This run uses the IHP SG13G2 PDK with a modified .lib file. The gates' delay, capacitance and power values were changed, so the results differ from those of the original IHP SG13G2. The other PDK files (.lef, .gds, wire RC) are unchanged.

[src/rtl/acc_dump_pkg.sv]
// rtl/acc_dump_pkg.sv - shared state encoding, byte width and index-width helper for acc_dump
package acc_dump_pkg;

  localparam int BYTE_W = 8;

  typedef enum logic [2:0] {
    IDLE,
    SEND,
    WAIT_BUSY,
    WAIT_IDLE,
    FINISH
  } state_e;

  function automatic int idx_width(input int n);
    return (n > 1) ? $clog2(n) : 1;
  endfunction

endpackage

[src/rtl/acc_dump_pacer.sv]
// rtl/acc_dump_pacer.sv - per-byte UART handshake: strobe when idle, wait for busy (or timeout), wait for idle
module acc_dump_pacer
  import acc_dump_pkg::*;
#(
  parameter int ACK_TIMEOUT = 4
) (
  input  logic              clk,
  input  logic              nRst,
  input  logic              req_i,
  input  logic [BYTE_W-1:0] byte_i,
  input  logic              busy_tx_i,
  output logic              ack_o,
  output logic              transmit_o,
  output logic [BYTE_W-1:0] data_tx_o
);

  localparam int CNT_W = idx_width(ACK_TIMEOUT);
  localparam logic [CNT_W-1:0] CNT_LAST = CNT_W'(ACK_TIMEOUT - 1);

  state_e            state_q, state_d;
  logic [CNT_W-1:0]  cnt_q, cnt_d;
  logic              tx_q, tx_d;
  logic [BYTE_W-1:0] data_q, data_d;

  always_ff @(posedge clk or negedge nRst) begin
    if (!nRst) begin
      state_q <= IDLE;
      cnt_q   <= '0;
      tx_q    <= 1'b0;
      data_q  <= '0;
    end else begin
      state_q <= state_d;
      cnt_q   <= cnt_d;
      tx_q    <= tx_d;
      data_q  <= data_d;
    end
  end

  // A silent UART never raises busy; the timeout path still routes through
  // WAIT_IDLE so accepted bytes always advance from one place.
  always_comb begin
    state_d = state_q;
    cnt_d   = cnt_q;
    tx_d    = 1'b0;
    data_d  = data_q;
    ack_o   = 1'b0;
    unique case (state_q)
      IDLE: begin
        if (req_i) state_d = SEND;
      end
      SEND: begin
        if (!busy_tx_i) begin
          tx_d    = 1'b1;
          data_d  = byte_i;
          cnt_d   = '0;
          state_d = WAIT_BUSY;
        end
      end
      WAIT_BUSY: begin
        if (busy_tx_i || (cnt_q == CNT_LAST)) state_d = WAIT_IDLE;
        else cnt_d = cnt_q + CNT_W'(1);
      end
      WAIT_IDLE: begin
        if (!busy_tx_i) begin
          ack_o   = 1'b1;
          state_d = req_i ? SEND : IDLE;
        end
      end
      default: state_d = IDLE;
    endcase
  end

  assign transmit_o = tx_q;
  assign data_tx_o  = data_q;

endmodule

[src/rtl/acc_dump.sv]
// rtl/acc_dump.sv - snapshots the accumulator on start and streams it LSB-first to the UART
// Optional trailing XOR checksum byte when ACC_DUMP_CHECKSUM_EN is defined.
module acc_dump
  import acc_dump_pkg::*;
#(
  parameter int NBYTES      = 16,
  parameter int ACK_TIMEOUT = 4
) (
  input  logic                     clk,
  input  logic                     nRst,
  input  logic                     start,
  input  logic [NBYTES*BYTE_W-1:0] big,
  input  logic                     busy_tx,
  output logic                     transmit,
  output logic [BYTE_W-1:0]        data_tx,
  output logic                     active,
  output logic                     done
);

  localparam int IDX_W = idx_width(NBYTES);
  localparam logic [IDX_W-1:0] IDX_LAST = IDX_W'(NBYTES - 1);

  state_e                          state_q, state_d;
  logic [NBYTES-1:0][BYTE_W-1:0]   snap_q, snap_d;
  logic [IDX_W-1:0]                idx_q, idx_d;
  logic                            active_q, active_d;
  logic                            req, ack, last_byte;
  logic [BYTE_W-1:0]               cur_byte;

`ifdef ACC_DUMP_CHECKSUM_EN
  logic              csum_q, csum_d;
  logic [BYTE_W-1:0] xor_q, xor_d;

  assign last_byte = csum_q;
  assign cur_byte  = csum_q ? xor_q : snap_q[idx_q];
`else
  assign last_byte = (idx_q == IDX_LAST);
  assign cur_byte  = snap_q[idx_q];
`endif

  always_ff @(posedge clk or negedge nRst) begin
    if (!nRst) begin
      state_q  <= IDLE;
      snap_q   <= '0;
      idx_q    <= '0;
      active_q <= 1'b0;
`ifdef ACC_DUMP_CHECKSUM_EN
      csum_q   <= 1'b0;
      xor_q    <= '0;
`endif
    end else begin
      state_q  <= state_d;
      snap_q   <= snap_d;
      idx_q    <= idx_d;
      active_q <= active_d;
`ifdef ACC_DUMP_CHECKSUM_EN
      csum_q   <= csum_d;
      xor_q    <= xor_d;
`endif
    end
  end

  // The top only tracks IDLE / SEND (dump in progress) / FINISH; the pacer owns the handshake states.
  always_comb begin
    state_d  = state_q;
    snap_d   = snap_q;
    idx_d    = idx_q;
    active_d = active_q;
    req      = 1'b0;
`ifdef ACC_DUMP_CHECKSUM_EN
    csum_d   = csum_q;
    xor_d    = (transmit && !csum_q) ? (xor_q ^ data_tx) : xor_q;
`endif
    unique case (state_q)
      IDLE: begin
        if (start) begin
          snap_d   = big;
          idx_d    = '0;
          active_d = 1'b1;
          req      = 1'b1;
          state_d  = SEND;
`ifdef ACC_DUMP_CHECKSUM_EN
          csum_d   = 1'b0;
          xor_d    = '0;
`endif
        end
      end
      SEND: begin
        req = !(ack && last_byte);
        if (ack) begin
          if (last_byte) state_d = FINISH;
`ifdef ACC_DUMP_CHECKSUM_EN
          else if (idx_q == IDX_LAST) csum_d = 1'b1;
`endif
          else idx_d = idx_q + IDX_W'(1);
        end
      end
      FINISH: begin
        active_d = 1'b0;
        state_d  = IDLE;
      end
      default: state_d = IDLE;
    endcase
  end

  acc_dump_pacer #(
    .ACK_TIMEOUT(ACK_TIMEOUT)
  ) u_pacer (
    .clk       (clk),
    .nRst      (nRst),
    .req_i     (req),
    .byte_i    (cur_byte),
    .busy_tx_i (busy_tx),
    .ack_o     (ack),
    .transmit_o(transmit),
    .data_tx_o (data_tx)
  );

  assign active = active_q;
  assign done   = (state_q == FINISH);

endmodule

[config.mk]
export PLATFORM = ihp-sg13g2
export DESIGN_NAME = acc_dump
export DESIGN_NICKNAME = d
export VERILOG_FILES = /design/src/rtl/acc_dump_pkg.sv /design/src/rtl/acc_dump_pacer.sv /design/src/rtl/acc_dump.sv
export SDC_FILE = /design/constraint.sdc
export NUM_CORES = 1
export LEC_CHECK = 0
export ABC_CLOCK_PERIOD_IN_PS = 1700
export BUFFER_PORTS_ARGS = -buffer_cell sg13g2_buf_2
export CORE_ASPECT_RATIO = 1.25
export CORE_UTILIZATION = 25
export CTS_CLUSTER_SIZE = 6
export DETAILED_ROUTE_END_ITERATION = 12
export LIB_FILES = /design/modified/sg13g2_stdcell_typ_1p20V_25C.lib
export PLACE_DENSITY = 0.52
export SYNTH_ARGS = -nofsm -noshare
export SYNTH_HDL_FRONTEND = slang
export SYNTH_HIERARCHICAL = 1
export SYNTH_SLANG_ARGS = --single-unit
[constraint.sdc]
create_clock -name clk -period 1.7 [get_ports clk]
set_input_delay 0.17 -clock clk [delete_from_list [all_inputs] [get_ports clk]]
set_output_delay 0.17 -clock clk [all_outputs]
set_load 0.05 [all_outputs]
[ihp-sg13g2_excerpts/config.mk]
# Excerpt of ihp-sg13g2/config.mk
# The design's config.mk overrides what is set with ?=.
export DONT_USE_CELLS += \
sg13g2_lgcp_1 \
sg13g2_sighold \
sg13g2_slgcp_1 \
sg13g2_dfrbp_2
export CORE_MARGIN ?= 17.5
export PLACE_DENSITY ?= 0.65
export MIN_ROUTING_LAYER    ?= Metal2
export MAX_ROUTING_LAYER    ?= Metal5
[ihp-sg13g2_excerpts/tech.lef]
# Excerpt of ihp-sg13g2/lef/sg13g2_tech.lef
LAYER Metal1
  TYPE ROUTING ;
  DIRECTION HORIZONTAL ;
  PITCH 0.42 ;
  WIDTH 0.16 ;
END Metal1
LAYER Metal2
  TYPE ROUTING ;
  DIRECTION VERTICAL ;
  PITCH 0.48 ;
  WIDTH 0.20 ;
END Metal2
LAYER Metal3
  TYPE ROUTING ;
  DIRECTION HORIZONTAL ;
  PITCH 0.42 ;
  WIDTH 0.20 ;
END Metal3
LAYER Metal4
  TYPE ROUTING ;
  DIRECTION VERTICAL ;
  PITCH 0.48 ;
  WIDTH 0.20 ;
END Metal4
LAYER Metal5
  TYPE ROUTING ;
  DIRECTION HORIZONTAL ;
  PITCH 0.42 ;
  WIDTH 0.20 ;
END Metal5
# Excerpt of ihp-sg13g2/lef/sg13g2_stdcell.lef
SITE CoreSite
  CLASS CORE ;
  SIZE 0.48 BY 3.78 ;
END CoreSite
[ihp-sg13g2_excerpts/setRC.tcl]
# Excerpt of ihp-sg13g2/setRC.tcl
# Resistance in kohm and capacitance in pF, per um of wire. Final timing uses extracted values instead.
set_layer_rc -layer Metal2 -resistance 2.53519E-03 -capacitance 1.69121E-04
set_layer_rc -layer Metal3 -resistance 1.54329E-03 -capacitance 1.82832E-04
set_layer_rc -layer Metal4 -resistance 6.31424E-04 -capacitance 1.66454E-04
set_layer_rc -layer Metal5 -resistance 6.84051E-04 -capacitance 8.57431E-05
set_wire_rc -signal -resistance 2.07259E-03 -capacitance 1.73072E-04
set_wire_rc -clock -resistance 2.48603E-03 -capacitance 1.44812E-04
[ihp-sg13g2_excerpts/modified/cells.lib]
/* modified .lib: these are not the original PDK's values */
/* Excerpt of the modified library that the flow read. Cells: for some kinds of gate, the type with
   the most instances after synthesis (run 1). It also covers part of the worst setup path after
   layout (run 1). Delay tables are given for some arcs of that path, cut to the rows and columns
   near its slews and loads. Of an arc's conditions, only those that set its delay on the path are
   kept. Further tables are examples, with their first few index points only. Everything else is
   left out. */
/* /design/modified/sg13g2_stdcell_typ_1p20V_25C.lib (modified) */
library (sg13g2_stdcell_typ_1p20V_25C) {
  delay_model : table_lookup;
  capacitive_load_unit (1,pf);
  leakage_power_unit : "1pW";
  time_unit : "1ns";
  voltage_unit : "1V";
  input_threshold_pct_fall : 50;
  input_threshold_pct_rise : 50;
  nom_voltage : 1.2;
  output_threshold_pct_fall : 50;
  output_threshold_pct_rise : 50;
  slew_lower_threshold_pct_fall : 20;
  slew_lower_threshold_pct_rise : 20;
  slew_upper_threshold_pct_fall : 80;
  slew_upper_threshold_pct_rise : 80;
  power_lut_template (POWER_7x7ds1) {
    variable_1 : input_transition_time;
    variable_2 : total_output_net_capacitance;
  }
  lu_table_template (TIMING_DELAY_7x7ds1) {
    variable_1 : input_net_transition;
    variable_2 : total_output_net_capacitance;
  }
  power_lut_template (passive_POWER_7x1ds1) {
    variable_1 : input_transition_time;
  }
  cell (sg13g2_a21oi_1) {
    area : 9.072;
    cell_leakage_power : 129.359;
    pin (Y) {
      direction : "output";
      function : "!((A1*A2)+B1)";
    }
    pin (A1) {
      direction : "input";
      capacitance : 0.00271253;
    }
    pin (A2) {
      direction : "input";
      capacitance : 0.00274454;
    }
    pin (B1) {
      direction : "input";
      capacitance : 0.00259046;
    }
  }
  cell (sg13g2_a22oi_1) {
    area : 10.8486;
    pin (Y) {
      direction : "output";
      function : "!((A1*A2)+(B1*B2))";
      timing () {
        related_pin : "A2";
        timing_sense : negative_unate;
        timing_type : combinational;
        when : "(A1 * B1)";
        cell_rise (TIMING_DELAY_7x7ds1) {
          index_1 ("0.0186, 0.0966, 0.174");
          index_2 ("0.001, 0.0234, 0.039");
          values ( \
            "0.117871, 0.368966, 0.540753", \
            "0.175559, 0.433826, 0.606674", \
            "0.211672, 0.488271, 0.662402" \
          );
        }
      }
    }
    pin (A1) {
      direction : "input";
      capacitance : 0.00279325;
    }
    pin (A2) {
      direction : "input";
      capacitance : 0.00278612;
    }
    pin (B1) {
      direction : "input";
      capacitance : 0.00273408;
    }
    pin (B2) {
      direction : "input";
      capacitance : 0.00271385;
    }
  }
  cell (sg13g2_and2_1) {
    area : 9.072;
    cell_leakage_power : 116.969;
    pin (X) {
      direction : "output";
      function : "(A*B)";
      timing () {
        related_pin : "A";
        timing_sense : positive_unate;
        timing_type : combinational;
        cell_rise (TIMING_DELAY_7x7ds1) {
          index_1 ("0.0186, 0.0966");
          index_2 ("0.001, 0.0234, 0.039");
          values ( \
            "0.0696124, 0.141836, 0.187724", \
            "0.103412, 0.176657, 0.222466" \
          );
        }
      }
    }
    pin (A) {
      direction : "input";
      capacitance : 0.00193235;
    }
    pin (B) {
      direction : "input";
      capacitance : 0.00192745;
    }
  }
  cell (sg13g2_buf_8) {
    area : 23.5872;
    cell_leakage_power : 969.766;
    pin (X) {
      direction : "output";
      function : "A";
      timing () {
        related_pin : "A";
        timing_sense : positive_unate;
        timing_type : combinational;
        cell_rise (TIMING_DELAY_7x7ds1) {
          index_1 ("0.0186, 0.0966");
          index_2 ("0.001, 0.1872, 0.312");
          values ( \
            "0.0877165, 0.202076, 0.270947", \
            "0.147075, 0.263281, 0.331918" \
          );
        }
      }
      internal_power () {
        related_pin : "A";
        rise_power (POWER_7x7ds1) {
          index_1 ("0.0186, 0.0966");
          index_2 ("0.001, 0.1872");
          values ( \
            "0.0236198, 0.0263212", \
            "0.0231546, 0.0250238" \
          );
        }
      }
    }
    pin (A) {
      direction : "input";
      capacitance : 0.00822315;
    }
  }
  cell (sg13g2_dfrbpq_1) {
    area : 48.9888;
    cell_leakage_power : 439.044;
    pin (Q) {
      direction : "output";
      function : "IQ";
    }
    pin (CLK) {
      direction : "input";
      capacitance : 0.00210496;
      internal_power () {
        rise_power (passive_POWER_7x1ds1) {
          index_1 ("0.0186, 0.0966");
          values ( \
            "0.00905838, 0.00874161" \
          );
        }
      }
    }
    pin (D) {
      direction : "input";
      capacitance : 0.00107891;
    }
    pin (RESET_B) {
      direction : "input";
      capacitance : 0.00386586;
    }
    ff (IQ,IQN) {
      clear : "RESET_B'";
      clocked_on : "CLK";
      next_state : "D";
    }
  }
  cell (sg13g2_dfrbpq_2) {
    area : 50.8032;
    pin (Q) {
      direction : "output";
      function : "IQ";
      timing () {
        related_pin : "CLK";
        timing_sense : non_unate;
        timing_type : rising_edge;
        cell_rise (TIMING_DELAY_7x7ds1) {
          index_1 ("0.0186, 0.0966");
          index_2 ("0.001, 0.0468, 0.078");
          values ( \
            "0.180877, 0.258385, 0.305428", \
            "0.22143, 0.298928, 0.345936" \
          );
        }
      }
    }
    pin (CLK) {
      direction : "input";
      capacitance : 0.00211209;
    }
    pin (D) {
      direction : "input";
      capacitance : 0.00108169;
    }
    pin (RESET_B) {
      direction : "input";
      capacitance : 0.00389935;
    }
    ff (IQ,IQN) {
      clear : "RESET_B'";
      clocked_on : "CLK";
      next_state : "D";
    }
  }
  cell (sg13g2_inv_1) {
    area : 5.4432;
    cell_leakage_power : 72.4537;
    pin (Y) {
      direction : "output";
      function : "!(A)";
      timing () {
        related_pin : "A";
        timing_sense : negative_unate;
        timing_type : combinational;
        cell_rise (TIMING_DELAY_7x7ds1) {
          index_1 ("0.0186, 0.0966, 0.174");
          index_2 ("0.001, 0.0234");
          values ( \
            "0.0407181, 0.168096", \
            "0.0788701, 0.25221", \
            "0.0979294, 0.318839" \
          );
        }
      }
    }
    pin (A) {
      direction : "input";
      capacitance : 0.00312552;
    }
  }
  cell (sg13g2_mux2_1) {
    area : 18.144;
    cell_leakage_power : 214.315;
    pin (X) {
      direction : "output";
      function : "(!S*A0)+(S*A1)";
      timing () {
        related_pin : "S";
        timing_sense : negative_unate;
        timing_type : combinational;
        when : "(A0 * !A1)";
        cell_fall (TIMING_DELAY_7x7ds1) {
          index_1 ("0.0186, 0.0966");
          index_2 ("0.001, 0.0234");
          values ( \
            "0.203752, 0.300885", \
            "0.252828, 0.349856" \
          );
        }
      }
      internal_power () {
        related_pin : "S";
        rise_power (POWER_7x7ds1) {
          index_1 ("0.0186, 0.0966, 0.174");
          index_2 ("0.001, 0.0234, 0.039");
          values ( \
            "0.00707988, 0.00737675, 0.0073982", \
            "0.00700864, 0.00729045, 0.007336", \
            "0.0069843, 0.00721089, 0.00725894" \
          );
        }
      }
    }
    pin (A0) {
      direction : "input";
      capacitance : 0.00205761;
    }
    pin (A1) {
      direction : "input";
      capacitance : 0.00213461;
    }
    pin (S) {
      direction : "input";
      capacitance : 0.00373723;
    }
  }
  cell (sg13g2_nand2_1) {
    area : 7.2576;
    cell_leakage_power : 108.057;
    pin (Y) {
      direction : "output";
      function : "!(A*B)";
      timing () {
        related_pin : "A";
        timing_sense : negative_unate;
        timing_type : combinational;
        cell_rise (TIMING_DELAY_7x7ds1) {
          index_1 ("0.0186, 0.0966, 0.174");
          index_2 ("0.001, 0.0234");
          values ( \
            "0.0231724, 0.0885975", \
            "0.0445797, 0.132103", \
            "0.0552629, 0.166574" \
          );
        }
      }
    }
    pin (A) {
      direction : "input";
      capacitance : 0.00291479;
    }
    pin (B) {
      direction : "input";
      capacitance : 0.0030079;
    }
  }
  cell (sg13g2_nor2_1) {
    area : 7.2576;
    cell_leakage_power : 57.2172;
    pin (Y) {
      direction : "output";
      function : "!(A+B)";
    }
    pin (A) {
      direction : "input";
      capacitance : 0.00243254;
    }
    pin (B) {
      direction : "input";
      capacitance : 0.00233525;
    }
  }
  cell (sg13g2_nor2_2) {
    area : 10.8864;
    pin (Y) {
      direction : "output";
      function : "!(A+B)";
      timing () {
        related_pin : "A";
        timing_sense : negative_unate;
        timing_type : combinational;
        cell_fall (TIMING_DELAY_7x7ds1) {
          index_1 ("0.0186, 0.0966, 0.174");
          index_2 ("0.001, 0.0234, 0.039");
          values ( \
            "0.0444522, 0.0955358, 0.128575", \
            "0.091913, 0.172896, 0.213737", \
            "0.118607, 0.225201, 0.276516" \
          );
        }
      }
    }
    pin (A) {
      direction : "input";
      capacitance : 0.00464266;
    }
    pin (B) {
      direction : "input";
      capacitance : 0.00448346;
    }
  }
  cell (sg13g2_o21ai_1) {
    area : 9.072;
    cell_leakage_power : 100.046;
    pin (Y) {
      direction : "output";
      function : "!((A1+A2)*B1)";
      timing () {
        related_pin : "B1";
        timing_sense : negative_unate;
        timing_type : combinational;
        when : "(!A1 * A2)";
        cell_fall (TIMING_DELAY_7x7ds1) {
          index_1 ("0.0966, 0.174");
          index_2 ("0.001, 0.0234");
          values ( \
            "0.0672275, 0.216026", \
            "0.081687, 0.260242" \
          );
        }
      }
    }
    pin (A1) {
      direction : "input";
      capacitance : 0.00337155;
    }
    pin (A2) {
      direction : "input";
      capacitance : 0.0033406;
    }
    pin (B1) {
      direction : "input";
      capacitance : 0.00320963;
    }
  }
  cell (sg13g2_or2_1) {
    area : 9.072;
    cell_leakage_power : 130.98;
    pin (X) {
      direction : "output";
      function : "(A+B)";
      timing () {
        related_pin : "A";
        timing_sense : positive_unate;
        timing_type : combinational;
        cell_rise (TIMING_DELAY_7x7ds1) {
          index_1 ("0.0186, 0.0966");
          index_2 ("0.001, 0.0234, 0.039");
          values ( \
            "0.106533, 0.231224, 0.313313", \
            "0.176772, 0.302453, 0.384641" \
          );
        }
      }
    }
    pin (A) {
      direction : "input";
      capacitance : 0.00187625;
    }
    pin (B) {
      direction : "input";
      capacitance : 0.00174581;
    }
  }
  cell (sg13g2_xnor2_1) {
    area : 14.5152;
    cell_leakage_power : 202.558;
    pin (Y) {
      direction : "output";
      function : "!(A^B)";
      timing () {
        related_pin : "A";
        timing_sense : non_unate;
        timing_type : combinational;
        cell_rise (TIMING_DELAY_7x7ds1) {
          index_1 ("0.0186, 0.0966, 0.174");
          index_2 ("0.001, 0.0234, 0.039");
          values ( \
            "0.0679951, 0.233019, 0.345434", \
            "0.102422, 0.273229, 0.386099", \
            "0.123809, 0.307959, 0.421804" \
          );
        }
      }
    }
    pin (A) {
      direction : "input";
      capacitance : 0.00466609;
    }
    pin (B) {
      direction : "input";
      capacitance : 0.0042233;
    }
  }
}
# results with the modified .lib
# Cells and area after synthesis (run 1), for the excerpt's cell types
synth_cells_by_type:
  columns: ["lib_cell", "n", "area_um2"]
  rows:
  - ["dfrbpq_1", 148, 7250.3]
  - ["mux2_1", 147, 2667.2]
  - ["o21ai_1", 17, 154.2]
  - ["buf_8", 16, 377.4]
  - ["a21oi_1", 13, 117.9]
  - ["nor2_1", 11, 79.8]
  - ["nor2_2", 10, 108.9]
  - ["nand2_1", 6, 43.5]
  - ["inv_1", 6, 32.7]
  - ["a22oi_1", 5, 54.2]
  - ["and2_1", 3, 27.2]
  - ["xnor2_1", 1, 14.5]
  - ["or2_1", 1, 9.1]
  - ["other types (19)", 69, 1856.1]
  - ["total", 453, 12793.1]

# Worst setup path after layout (run 1), arc by arc
# Loads are pin plus wire capacitance. Wire resistance can move a delay away from a plain table lookup.
layout_path_start:
  kind: "reg2reg"
  launch_clock_arrival_ns: 0.6187
layout_path_arcs:
  columns: ["lib_cell", "arc", "edge_in_out", "wire_delay_in_ns", "input_transition_ns", "fanout", "load_cap_pF", "arc_delay_ns", "out_arrival_ns"]
  rows:
  - ["dfrbpq_2", "CLK to Q", "rise to rise", 0.0000, 0.0415, 3, 0.0297, 0.2410, 0.8596]
  - ["buf_8", "A to X", "rise to rise", 0.0006, 0.0770, 5, 0.0614, 0.1690, 1.0292]
  - ["buf_8", "A to X", "rise to rise", 0.0008, 0.0693, 4, 0.0198, 0.1379, 1.1679]
  - ["mux2_1", "S to X", "rise to fall", 0.0002, 0.0398, 1, 0.0053, 0.2356, 1.4037]
  - ["o21ai_1", "A1 to Y", "fall to rise", 0.0000, 0.0602, 1, 0.0062, 0.1561, 1.5598]
  - ["nor2_2", "A to Y", "rise to fall", 0.0001, 0.1383, 2, 0.0098, 0.1435, 1.7034]
  - ["a22oi_1", "A2 to Y", "fall to rise", 0.0001, 0.0892, 1, 0.0040, 0.2045, 1.9081]
  - ["o21ai_1", "B1 to Y", "rise to fall", 0.0000, 0.1667, 1, 0.0040, 0.1036, 2.0117]
  - ["mux2_1", "A1 to X", "fall to fall", 0.0000, 0.0778, 1, 0.0014, 0.1800, 2.1918]
layout_path_end:
  arrival_ns: 2.1918
  required_ns: 2.1923
  slack_ns: 0.0005

# results with the modified .lib
==> results.rst, run 1 <==
.. list-table::
   :header-rows: 1

   * - Metric
     - Value
   * - Total detailed-routing wirelength
     - 28.80 mm
   * - Distinct cell type count of the synthesized netlist
     - 32
   * - Instance area at placement
     - between 10000 and 15000 µm²
   * - Final RePlAce weighted congestion
     - 0.5435
   * - Fraction of synthesized cell area taken by the top area cell type
     - between 50% and 60%
   * - IR drop worst, VDD
     - 8.221 mV
   * - Combined buffer and inverter count along the critical path
     - 2
   * - Most frequently used flop master after synthesis
     - dfrbpq_1
   * - Source-to-sink clock delay at the later pin of the worst-skew pair
     - ~620 ps
   * - Residual antenna-violating net count after detailed routing
     - 0
   * - Critical path capture point type
     - flip-flop
   * - Switching Share
     - 25.28%
   * - Family with the most delay on the worst path
     - compound AO/OA/AOI/OAI gates
   * - Port Buffer Count
     - around 140
   * - Proportion of layout cells with a drive suffix above 1
     - 31.12%
   * - X dimension of the die
     - 237.3 µm
   * - Die Y-Extent
     - between 200 and 300 µm
   * - Number of global-route vias before repair
     - 5488
   * - Clock share of power
     - 22.9%
   * - Clk sink count
     - about 150
   * - Worst endpoint data arrival time
     - 2190 ps
   * - YS warnings
     - 4
   * - Non-filler cells in the finished layout
     - 842
   * - DRC viols
     - 0
   * - Area of combinational cells with multiple inputs
     - 4683 µm²
   * - Pwr/cell area
     - 719.3 nW/µm²
   * - Number of DRC violations after detailed-routing iteration 0
     - ~180
   * - FILL cells
     - just over 3000
   * - Worst hold slack
     - 347.8 ps
   * - Leakage
     - approximately 2700 nW
   * - Pint
     - 9.732 mW
   * - Critical Path Max Stage Delay
     - 240 ps
   * - Final number of setup-violating endpoints
     - 0
   * - FF-to-FF Start
     - idx_q[0]
   * - First-pass GRT wire length
     - ~42 mm
   * - Die ar.
     - a little under 70000 µm²
   * - Global router's overall resource usage
     - ~5.6%
   * - Final #Nets
     - about 960
   * - Relative contribution of combinational cells to total power
     - about 28%
   * - Setup repair after global routing missed its margin
     - yes
   * - # Taps
     - 0
   * - Slew at the pin with the worst max-slew slack
     - between 300 and 400 ps
   * - Post-Route Skew
     - 7.560 ps
   * - Routed length per instance
     - 34.20 µm
   * - DRT Pass-1 Iters
     - 4
   * - Max-fanout violation count
     - 1
   * - Pwr Total
     - 13.03 mW
   * - Half-perimeter wire length of the detailed placement result
     - 21.69 mm
   * - Hold WC Path Type
     - flip-flop to flip-flop
   * - Peak fanout along the critical path
     - 5
   * - H-Tree Depth
     - 5
   * - Clock slew seen by the registers of the worst setup and hold paths
     - about 40 ps
   * - Largest cells by area after synthesis
     - dfrbpq_1, mux2_1, mux4_1, buf_16, buf_8
   * - Starting density of the core
     - 25.44%
   * - Synthesized instance count
     - 453
   * - Via density
     - 5.738
   * - Kind of critical path
     - flip-flop to flip-flop
   * - Post-placement cell count
     - around 650
   * - Clock root buffer
     - buf_8
   * - Run status
     - finished with violations
   * - Worst endpoint required time
     - 2190 ps
   * - Cell type with the highest aggregate area in the netlist
     - dfrbpq_1
   * - Overall overflow remaining after global route
     - 0
   * - Number of max-slew violations in the final report
     - 0
   * - Via total after detailed routing
     - 4831
   * - Sequential element share of the synthesized area
     - 56.67%
   * - Clock period minus worst slack
     - 1699 ps
   * - Post-route standard cell area excluding fillers
     - 18110 µm²
   * - Sequential cell fraction of total power
     - 49.1%
   * - Pin count of the biggest net entering global routing
     - 17
   * - Synthesized area per cell
     - 28.24 µm²
   * - Launching element type of the critical path
     - flip-flop
   * - Flops & latches, synth
     - between 100 and 150
   * - Violations in the final reports
     - max-fanout violations
   * - FP Rows
     - 66
   * - Headroom to the max-slew limit
     - 87.42%
   * - Max-capacitance violation count
     - 0
   * - Total nets after synthesis
     - 585
   * - Cell-by-cell trace of the critical path
     - buf_8, buf_8, mux2_1, o21ai_1, nor2_2, a22oi_1, o21ai_1, mux2_1
   * - Launch point of the worst path
     - idx_q[0]
   * - Startpoint of the lowest-slack hold path
     - u_pacer/state_q[1]
   * - Mapped Area
     - 12790 µm²
   * - Antenna violations before repair
     - 0
   * - Final cycle utilization of the critical path
     - 99.97%
   * - Core Box Area
     - 50300 µm²
   * - Number of top-level pins
     - 143
   * - Max Freq
     - 588.4 MHz
   * - Maximum buffer depth of the clock tree
     - 3
   * - Number of inserted diodes
     - 0
   * - Slowest stage cell on the critical path
     - dfrbpq_2
   * - Clock tree from TritonCTS
     - built
   * - Psw
     - between 3 and 4 mW
   * - Cts bufs inserted
     - 49
   * - Area growth from synthesis to layout
     - 41.55%
   * - Number of hold violations in the final report
     - 0
   * - Register Area
     - 7252 µm²
stage by stage:
| step | utilization, % | setup TNS, ps | worst slack, ps |
|---|---|---|---|
| detailed placement | 28.23 | -238.5 | -92.49 |
| global route | 36.01 | -572.9 | -148.9 |
| CTS | 35.75 | 0 | 14.22 |
| finish | 36.01 | 0 | 0.5114 |
| floorplan | - | 0 | 187.2 |
| global placement | 28.23 | -108.9 | -108.9 |
worst register-to-register path, delay by kind of cell, from the launching register on:
kind            cells  stage delay, ps
compound gates      3             460
buf+inv             2             310
flops               1             240
mux                 2             420
simple gates        1             140
flip-flops by register name (all words and copies together) (netlist names):
signal / count
u_pacer/data_tx_o: 8
u_pacer/transmit_o: 1
snap_q: 128
state_q: 2
idx_q: 4
u_pacer/cnt_q: 2
active: 1
u_pacer/state_q: 2
power by group through the flow:
stage | registers [mW] | logic [mW] | clock network, mW
floorplan | 6.30 | 2.61 | 0
global placement | 6.49 | 3.41 | 0
detailed placement | 6.47 | 3.43 | 0
CTS | 6.42 | 3.62 | 3.04
global route | 6.55 | 4.00 | 3.20
finish | 6.40 | 3.65 | 2.99
cell usage in the layout (no fill, tap or decap), types with 2 or more instances in the layout:
cell	n
mux4_1	28
a22oi_1	5
buf_2	152
inv_1	5
nor2b_2	3
nor2b_1	3
nand2b_2	2
buf_8	55
mux2_1	147
nand2b_1	4
inv_2	2
nand2_1	6
a21oi_2	3
buf_1	59
nor2_1	7
dfrbpq_1	147
nand2_2	2
buf_16	18
and2_1	3
a21oi_1	11
o21ai_1	17
a21o_1	2
nor2_2	14
dlygate4sd3_1	131
buf_4	5
mux2_2	3
final cells by class:
class	count	share of cell area [%]
multi-input cells	267	25.86
flip-flops and latches	148	40.05
repair buffers	359	25.08
inverters	7	0.2304
clock buffers	61	8.787
layer usage:
metal / part of all wire, % / track usage, % / vias up / wire length, µm
Metal1: - / - / 2586 / -
Metal2: 55 / 13.81 / 2217 / 15920
Metal3: 44 / 9.171 / 28 / 12780
Metal4: 0.35 / 0 / 0 / 102
Metal5: 0 / 0 / - / 0
cells in the mapped netlist (5+ instances only):
library cell	count
dfrbpq_1	148
mux2_1	147
mux4_1	28
o21ai_1	17
buf_8	16
a21oi_1	13
nor2_1	11
nor2_2	10
buf_16	9
inv_1	6
nand2_1	6
a22oi_1	5
cells by family (layout without fill, tap and decap cells):
family	Yosys count	in the layout	synth area share, %
xor+xnor	1	1	0.1135
mux	178	178	29.66
compound gates	39	39	2.977
flops	148	148	56.67
simple gates	49	49	3.631
buf+inv	38	427	6.949
worst paths after layout:
| check | endpoint | slack [ps] | cells after the start |
|---|---|---|---|
| max reg2reg | u_pacer/data_tx_o[2] | 0.5 | 8 |
| min reg2reg | u_pacer/state_q[1] | 350 | 1 |
| max | u_pacer/data_tx_o[2] | 0.5 | 8 |
| min in group asynchronous | idx_q[0] | 530 | 2 |
| min | u_pacer/state_q[1] | 350 | 1 |
| max in group asynchronous | snap_q[122] | 410 | 4 |
what timing repair did:
action                     4_1_cts  5_1_grt
pin swaps                        0       12
setup endpoints to repair        5       16
gates cloned                     0        0
resized for setup                5       19
hold buffers                   131        0
hold endpoints to repair       133        0
setup buffers                    2        2
Note: power is estimated with default switching activity, not from simulation.
==> run 2, diff against run 1 <==
--- a/config.mk
+++ b/config.mk
@@ -5,10 +5,12 @@
 export SDC_FILE = /design/constraint.sdc
 export NUM_CORES = 1
 export LEC_CHECK = 0
+export ABC_AREA = 1
 export ABC_CLOCK_PERIOD_IN_PS = 1700
 export BUFFER_PORTS_ARGS = -buffer_cell sg13g2_buf_2
 export CORE_ASPECT_RATIO = 1.25
 export CORE_UTILIZATION = 25
+export CTS_BUF_LIST = sg13g2_buf_4 sg13g2_buf_8
 export CTS_CLUSTER_SIZE = 6
 export DETAILED_ROUTE_END_ITERATION = 12
 export LIB_FILES = /design/modified/sg13g2_stdcell_typ_1p20V_25C.lib
# results with the modified .lib
==> run 2 against run 1 <==
  * The flow still finishes with violations (max-fanout violations)
  * Die area up 4.5%
  * Sequential share of layout area down 1.4 points
  * Sequential cell count unchanged
  * Non-clock buffer count up 31
  * Fmax up 6.6%
  * Setup slack better by 100 ps
  * Utilization down 0.72 points
  * Critical endpoint is now u_pacer/state_q[1]
  * Highest routed layer unchanged
==> results.rst, run 2 <==
.. list-table::
   :header-rows: 1

   * - Metric
     - Value
   * - Run status
     - finished with violations
   * - Violations in the final reports
     - max-fanout violations
   * - Worst endpoint data arrival time
     - 1980 ps (-210 ps)
   * - R2R Setup Slk
     - 150 ps (+150 ps)
   * - Core Box Area
     - 53180 µm² (+5.7%)
   * - Clock period minus worst slack
     - 1595 ps (-104.7 ps)
   * - YS warnings
     - 4 (unchanged)
   * - Psw
     - 3.299 mW (+0.19%)
   * - Total detailed-routing wirelength
     - 33.92 mm (+18%)
   * - # Taps
     - 0 (unchanged)
   * - Number of DRC violations after detailed-routing iteration 0
     - 260 (+41%)
   * - Clock share of power
     - 21.3% (-1.6 points)
   * - Worst reg-to-reg path cell count
     - 10 (+2)
   * - Pin count of the biggest net entering global routing
     - 17 (unchanged)
   * - Distinct cell type count of the synthesized netlist
     - 23 (-28%)
   * - Worst endpoint required time
     - 2090 ps (-100 ps)
   * - X dimension of the die
     - 242.5 µm (+2.2%)
   * - FF-to-FF Start
     - idx_q[0]
   * - Synthesized instance count
     - 677 (+49%)
   * - Most common cell in the netlist
     - dfrbpq_1
   * - Metal2 layer wirelength in the final routing
     - 18.50 mm (+16%)
   * - Leakage
     - 2817 nW (+5.2%)
   * - Most frequently used flop master after synthesis
     - dfrbpq_1
   * - Starting density of the core
     - 25.31% (-0.12 points)
   * - Clk sink count
     - 148 (unchanged)
   * - Slew at the pin with the worst max-slew slack
     - 331.9 ps (+16.52 ps)
   * - Most flops, register
     - snap_q
   * - Cell type with the highest aggregate area in the netlist
     - dfrbpq_1
   * - Via total after detailed routing
     - 6078 (+26%)
   * - H-Tree Depth
     - 5 (unchanged)
   * - Final number of setup-violating endpoints
     - 0 (unchanged)
   * - Hold WC Path Type
     - input pin to async pin
   * - Post-route standard cell area excluding fillers
     - 18760 µm² (+3.6%)
   * - Relative contribution of combinational cells to total power
     - 27.5% (-0.5 points)
   * - Max-capacitance violation count
     - 0 (unchanged)
   * - Pwr Total
     - 11.24 mW (-14%)
   * - Final #Nets
     - 1209 (+25%)
   * - Worst R2R End
     - u_pacer/data_tx_o[6]
   * - Via density
     - 5.592 (-2.5%)
   * - Family with the most delay on the worst path
     - buffers and inverters
   * - First-pass GRT wire length
     - 49.62 mm (+18%)
   * - Mapped Area
     - 13460 µm² (+5.2%)
   * - Post-Route Skew
     - 10.53 ps (+2.974 ps)
   * - Proportion of layout cells with a drive suffix above 1
     - 24.56% (-6.6 points)
   * - Clock tree from TritonCTS
     - built
   * - Max Freq
     - 627.1 MHz (+6.6%)
   * - Peak fanout along the critical path
     - 4 (-1)
   * - Critical path capture point type
     - flip-flop
   * - Global router's overall resource usage
     - 6.320% (+0.68 points)
   * - Kind of critical path
     - input pin to flip-flop
   * - Routed length per instance
     - 31.20 µm (-8.8%)
   * - Final cycle utilization of the critical path
     - 93.81% (-6.2 points)
   * - Source-to-sink clock delay at the later pin of the worst-skew pair
     - 520 ps (-100 ps)
   * - Cell-by-cell trace of the critical path
     - dlygate4sd3_1, buf_2, inv_8, nand3_1, inv_2, inv_2, o21ai_1, nand2_1, nand2b_1, nand3_1, nand2_1, nand2_1, nand2_1
   * - Number of inserted diodes
     - 0 (unchanged)
   * - Synthesized area per cell
     - 19.88 µm² (-30%)
   * - Number of top-level pins
     - 143 (unchanged)
   * - Number of hold violations in the final report
     - 0 (unchanged)
   * - Setup repair after global routing missed its margin
     - no
   * - FP Rows
     - 68 (+3.0%)
   * - Switching Share
     - 29.34% (+4.1 points)
   * - Overall overflow remaining after global route
     - 0 (unchanged)
   * - Fraction of synthesized cell area taken by the top area cell type
     - 53.86% (-2.8 points)
   * - Instance area at placement
     - 15310 µm² (+7.9%)
   * - Half-perimeter wire length of the detailed placement result
     - 26.77 mm (+23%)
   * - Largest register FFs
     - 128 (unchanged)
   * - Most common cell after layout, fill and taps aside
     - buf_2
   * - Pwr/cell area
     - 599.2 nW/µm² (-17%)
   * - Final RePlAce weighted congestion
     - 0.5060 (-6.9%)
   * - Die Y-Extent
     - 294.4 µm (+2.3%)
   * - Die ar.
     - 71410 µm² (+4.5%)
   * - Pint
     - 7.942 mW (-18%)
   * - Cts bufs inserted
     - 49 (unchanged)
   * - Leading cell types by count after synthesis
     - dfrbpq_1, mux2_1, nand2_1
   * - Flops & latches, synth
     - 148 (unchanged)
   * - Headroom to the max-slew limit
     - 86.76% (-0.66 points)
   * - Max-fanout violation count
     - 1 (unchanged)
   * - Number of global-route vias before repair
     - 6656 (+21%)
   * - Commonest cells after routing, fill and taps aside
     - buf_2, dfrbpq_1, dlygate4sd3_1
   * - Worst hold slack
     - 276.4 ps (-71.40 ps)
   * - Sequential cell fraction of total power
     - 51.3% (+2.2 points)
   * - DRT Pass-1 Iters
     - 4 (unchanged)
   * - Sequential element share of the synthesized area
     - 53.86% (-2.8 points)
   * - Clock root buffer
     - buf_8
   * - Clock slew seen by the registers of the worst setup and hold paths
     - 40 ps (about the same)
   * - Area growth from synthesis to layout
     - 39.40%
   * - Port Buffer Count
     - 142 (unchanged)
   * - Number of max-slew violations in the final report
     - 0 (unchanged)
   * - Antenna violations before repair
     - 0 (unchanged)
   * - Metal4 wire length
     - 701 µm (+590%)
   * - Critical Path Max Stage Delay
     - 570 ps (+330 ps)
   * - Combined buffer and inverter count along the critical path
     - 5 (+3)
   * - Total number of cells along the worst setup path
     - 13 (+5)
   * - DRC viols
     - 0 (unchanged)
   * - Total nets after synthesis
     - 809 (+38%)
   * - Largest cells by area after synthesis
     - dfrbpq_1, mux2_1, nand3_1, nand2_1, nand2b_1
   * - Maximum buffer depth of the clock tree
     - 3 (unchanged)
   * - IR drop worst, VDD
     - 10.64 mV (+29%)
   * - Launching element type of the critical path
     - input pin
   * - Slowest stage cell on the critical path
     - dlygate4sd3_1
   * - FILL cells
     - 3388 (+12%)
   * - Dominant cell type by count on the critical path
     - nand2_1
   * - Wire length on Metal3
     - 14.72 mm (+15%)
   * - Residual antenna-violating net count after detailed routing
     - 0 (unchanged)
-- run 2: changes by cell type after synthesis, sizes merged, moves of 7 or more --
cell,before,now
mux4,28,0
nand3b,0,15
nand2b,6,59
inv,7,27
and2,3,23
nand2,8,112
o21ai,17,10
mux2,150,128
nand3,1,106
nor2,21,3
a21oi,14,1
buf,31,41
-- run 2: cells by family after synthesis --
| logic type | after synthesis | synth area share [%] |
|---|---|---|
| and+or+nand+nor | 321 | 20.57 |
| buffers and inverters | 68 | 7.467 |
| DFF | 148 | 53.86 |
| xor gates and xnor gates | 1 | 0.1078 |
| muxes | 128 | 17.25 |
| AOI/OAI and AO/OA | 11 | 0.7413 |
-- run 2: worst max path at each step --
stage | startpoint | end | slack [ps]
4_1_cts | idx_q[0] | u_pacer/data_tx_o[2] | 9
3_5_place_dp | idx_q[0] | u_pacer/data_tx_o[2] | -7
2_1_floorplan | idx_q[0] | u_pacer/state_q[1] | 350
3_3_place_gp | idx_q[0] | u_pacer/data_tx_o[2] | 10
6_report | busy_tx | u_pacer/state_q[1] | 110
5_1_grt | idx_q[2] | u_pacer/state_q[1] | 10
-- run 2: layout make-up --
class	count	area [µm²]	share of cell area, %
clock buffer	49	1156	6.159
clock inverter	12	65.32	0.3481
inverter	27	212.3	1.131
multi-input combinational	461	5209	27.76
sequential	148	7254	38.66
timing repair buffer	390	4868	25.94
-- run 2: power by group through the flow --
stage / Sequential [mW] / Clock [mW] / Combinational, mW
after global routing: 5.89 / 2.59 / 3.45
after floorplan: 5.68 / 0 / 1.86
after CTS: 5.79 / 2.42 / 3.07
final: 5.76 / 2.39 / 3.09
after global placement: 5.82 / 0 / 2.90
after detailed placement: 5.83 / 0 / 2.91
-- run 2: stage by stage --
stage,setup TNS [ps],setup slack [ps],instances,util (%)
after detailed placement,-7.379,-7.379,890,28.80
after global routing,0,10.64,1087,35.29
after floorplan,0,350.0,677,-
after CTS,0,8.562,1081,35.09
after global placement,0,13.54,890,28.80
final,0,105.2,1087,35.29
-- run 2: what timing repair did --
action,4_1_cts,5_1_grt
setup buffers,0,6
setup endpoints to repair,2,10
hold endpoints to repair,130,0
pin swaps,0,2
hold buffers,130,0
gates resized for setup,1,16
-- run 2: per-layer routing --
| layer | GRT usage [%] | share of wire (%) |
|---|---|---|
| Metal3 | 9.849 | 43 |
| Metal5 | 0 | 0 |
| Metal2 | 16.03 | 55 |
| Metal4 | 0 | 2.1 |
==> run 3, diff against run 2 <==
--- a/config.mk
+++ b/config.mk
@@ -8,7 +8,7 @@
 export ABC_AREA = 1
 export ABC_CLOCK_PERIOD_IN_PS = 1700
 export BUFFER_PORTS_ARGS = -buffer_cell sg13g2_buf_2
-export CORE_ASPECT_RATIO = 1.25
+export CORE_ASPECT_RATIO = 0.9
 export CORE_UTILIZATION = 25
 export CTS_BUF_LIST = sg13g2_buf_4 sg13g2_buf_8
 export CTS_CLUSTER_SIZE = 6
# results with the modified .lib
==> run 3 against run 2 <==
  * The run still ends with max-fanout violations unresolved
  * Design area fell by 1.8%
  * Non-clock buffer count fell by 4
  * Worst hold slack got worse by 20 ps
  * Critical path depth fell by 4
  * Sequential cell count did not move
  * Fmax fell by 0.51%
  * Critical path type is now flip-flop to flip-flop
==> results.rst, run 3 (synthesis gave the netlist of run 2 again) <==
.. list-table::
   :header-rows: 1

   * - Metric
     - Value
   * - Run status
     - finished with violations
   * - Violations in the final reports
     - max-fanout violations
   * - H-Tree Depth
     - 5 (unchanged)
   * - Worst endpoint required time
     - 2070 ps (-20 ps)
   * - Area growth from synthesis to layout
     - 36.86%
   * - Pint
     - 7.916 mW (-0.33%)
   * - Leakage
     - 2797 nW (-0.69%)
   * - Commonest cells after routing, fill and taps aside
     - buf_2, dfrbpq_1, dlygate4sd3_1
   * - Global router's overall resource usage
     - 6.271% (-0.049 points)
   * - Relative contribution of combinational cells to total power
     - 26.6% (-0.9 points)
   * - Pwr Total
     - 11.17 mW (-0.67%)
   * - Max-capacitance violation count
     - 0 (unchanged)
   * - Die Y-Extent
     - 255.1 µm (-13%)
   * - Clock period minus worst slack
     - 1603 ps (+8.166 ps)
   * - Final cycle utilization of the critical path
     - 94.29% (+0.48 points)
   * - Post-placement cell count
     - 892 (+0.22%)
   * - Critical path capture point type
     - flip-flop
   * - Number of global-route vias before repair
     - 6772 (+1.7%)
   * - Half-perimeter wire length of the detailed placement result
     - 26.58 mm (-0.70%)
   * - Max Freq
     - 623.9 MHz (-0.51%)
   * - Via total after detailed routing
     - 5966 (-1.8%)
   * - Cell-by-cell trace of the critical path
     - buf_4, buf_1, nand3_1, and2_1, nand3_1, nand3_1, nand2_1, inv_1, o21ai_1
   * - Core Box Area
     - 52640 µm² (-1.0%)
   * - Setup repair after global routing missed its margin
     - yes
   * - Launch point of the worst path
     - idx_q[1]
   * - Non-filler cells in the finished layout
     - 1083 (-0.37%)
   * - Number of inserted diodes
     - 0 (unchanged)
   * - Max-fanout violation count
     - 1 (unchanged)
   * - Psw
     - 3.250 mW (-1.5%)
   * - Sequential cell fraction of total power
     - 51.8% (+0.5 points)
   * - Share of the core filled with cells in the final layout
     - 35.00% (-0.29 points)
   * - DRC viols
     - 0 (unchanged)
   * - Kind of critical path
     - flip-flop to flip-flop
   * - Via density
     - 5.509 (-1.5%)
   * - # Taps
     - 0 (unchanged)
   * - FP Rows
     - 57 (-16%)
   * - Clock tree from TritonCTS
     - built
   * - First-pass GRT wire length
     - 50.04 mm (+0.86%)
   * - DRT Pass-1 Iters
     - 4 (unchanged)
   * - Number of max-slew violations in the final report
     - 0 (unchanged)
   * - Post-Route Setup TNS
     - 0 ps (unchanged)
   * - PnR worst setup slack
     - 97.08 ps (-8.165 ps)
   * - Clock slew seen by the registers of the worst setup and hold paths
     - 50 ps (about the same)
   * - Overall overflow remaining after global route
     - 0 (unchanged)
   * - Hold WC Path Type
     - input pin to async pin
   * - Number of DRC violations after detailed-routing iteration 0
     - 244 (-6.2%)
   * - Total detailed-routing wirelength
     - 33.70 mm (-0.65%)
   * - Source-to-sink clock delay at the later pin of the worst-skew pair
     - 520 ps (about the same)
   * - Pwr/cell area
     - 606.2 nW/µm² (+1.2%)
   * - Antenna violations before repair
     - 0 (unchanged)
   * - Starting density of the core
     - 25.57% (+0.26 points)
   * - Post-placement worst setup slack
     - 50.13 ps (+57.51 ps)
   * - Most flops, register
     - snap_q
   * - Largest register FFs
     - 128 (unchanged)
   * - Slowest stage cell on the critical path
     - dfrbpq_1
   * - Switching Share
     - 29.10% (-0.24 points)
   * - Slew at the pin with the worst max-slew slack
     - 367.8 ps (+35.92 ps)
   * - Worst endpoint data arrival time
     - 1980 ps (about the same)
   * - Number of hold violations in the final report
     - 0 (unchanged)
   * - Pin count of the biggest net entering global routing
     - 17 (unchanged)
   * - Cts bufs inserted
     - 49 (unchanged)
   * - Final RePlAce weighted congestion
     - 0.5301 (+4.8%)
   * - Most common cell after layout, fill and taps aside
     - buf_2
   * - Die ar.
     - 71330 µm² (-0.11%)
   * - Critical Path Max Stage Delay
     - 310 ps (-260 ps)
   * - Clock root buffer
     - buf_8
   * - Final #Nets
     - 1205 (-0.33%)
   * - Launching element type of the critical path
     - flip-flop
   * - Number of top-level pins
     - 143 (unchanged)
   * - Port Buffer Count
     - 142 (unchanged)
   * - Peak fanout along the critical path
     - 7 (+3)
   * - Routed length per instance
     - 31.12 µm (-0.28%)
   * - Dominant cell type by count on the critical path
     - nand3_1
   * - Final number of setup-violating endpoints
     - 0 (unchanged)
   * - Post-Route Skew
     - 10.84 ps (+0.3034 ps)
   * - Clock share of power
     - 21.6% (+0.3 points)
   * - R2R Setup Slk
     - 100 ps (-50 ps)
   * - Headroom to the max-slew limit
     - 85.33% (-1.4 points)
   * - Proportion of layout cells with a drive suffix above 1
     - 23.18% (-1.4 points)
   * - Residual antenna-violating net count after detailed routing
     - 0 (unchanged)
   * - IR drop worst, VDD
     - 10.12 mV (-4.9%)
   * - Clk sink count
     - 148 (unchanged)
   * - X dimension of the die
     - 279.6 µm (+15%)
   * - Maximum buffer depth of the clock tree
     - 3 (unchanged)
   * - FF-to-FF Start
     - idx_q[1]
run 3: changes by cell type in the layout (fill, tap and decap cells not counted):
| cell | change |
|---|---|
| inv_8 | -1 |
| buf_4 | +1 |
| dfrbpq_2 | -1 |
| inv_4 | -2 |
| nand2_1 | +1 |
| buf_2 | -1 |
| buf_1 | +10 |
| inv_2 | +3 |
| dfrbpq_1 | +1 |
| nand2_2 | -1 |
| buf_8 | -11 |
| buf_16 | -3 |
run 3: final timing paths:
| path | to | depth (start not counted) |
|---|---|---|
| max | u_pacer/data_tx_o[2] | 9 |
| min | snap_q[102] | 2 |
| max reg2reg | u_pacer/data_tx_o[2] | 9 |
| min reg2reg | u_pacer/data_tx_o[0] | 2 |
| max in group asynchronous | u_pacer/state_q[0] | 4 |
| min in group clk | u_pacer/data_tx_o[0] | 2 |
run 3: repair_timing:
item / CTS / global route
hold buffers: 130 / 0
resized for setup: 0 / 21
endpoints found under the hold margin: 130 / 0
setup buffers: 0 / 0
endpoints found under the setup margin: 0 / 20
run 3: power by group through the flow:
stage	logic, mW	clock network, mW	registers [mW]
2_1_floorplan	1.86	0	5.68
3_3_place_gp	2.78	0	5.85
3_5_place_dp	2.78	0	5.84
4_1_cts	2.93	2.44	5.80
5_1_grt	3.33	2.61	5.90
6_report	2.97	2.41	5.79
run 3: per-layer routing:
layer / up-vias / GRT usage (%) / wire length [µm]
Metal5: - / 0 / 0
Metal4: 0 / 0.02384 / 225
Metal3: 47 / 11.02 / 16050
Metal2: 2709 / 14.30 / 17420
Metal1: 3210 / - / -
run 3: final cells by class:
| class | instances | area, µm² |
|---|---|---|
| timing repair buffer | 386 | 4551 |
| inverter | 27 | 194.1 |
| fill | 3346 | 34220 |
| sequential | 148 | 7252 |
| clock inverter | 12 | 65.32 |
| multi-input combinational | 461 | 5206 |
| clock buffer | 49 | 1156 |
run 3: worst max-delay path, delay by kind of cell, from the launching register on:
| family | cells | cell delay (ps) |
|---|---|---|
| AOI/OAI and AO/OA | 1 | 120 |
| buffers and inverters | 3 | 560 |
| DFF | 1 | 310 |
| and+or+nand+nor | 5 | 470 |
run 3: metrics by stage:
step	hold slack, ps	cell area [µm²]
2_1_floorplan	271.5	13460
3_3_place_gp	311.2	14970
3_5_place_dp	313.6	15000
4_1_cts	241.7	18340
5_1_grt	246.1	18420
6_report	256.0	18420
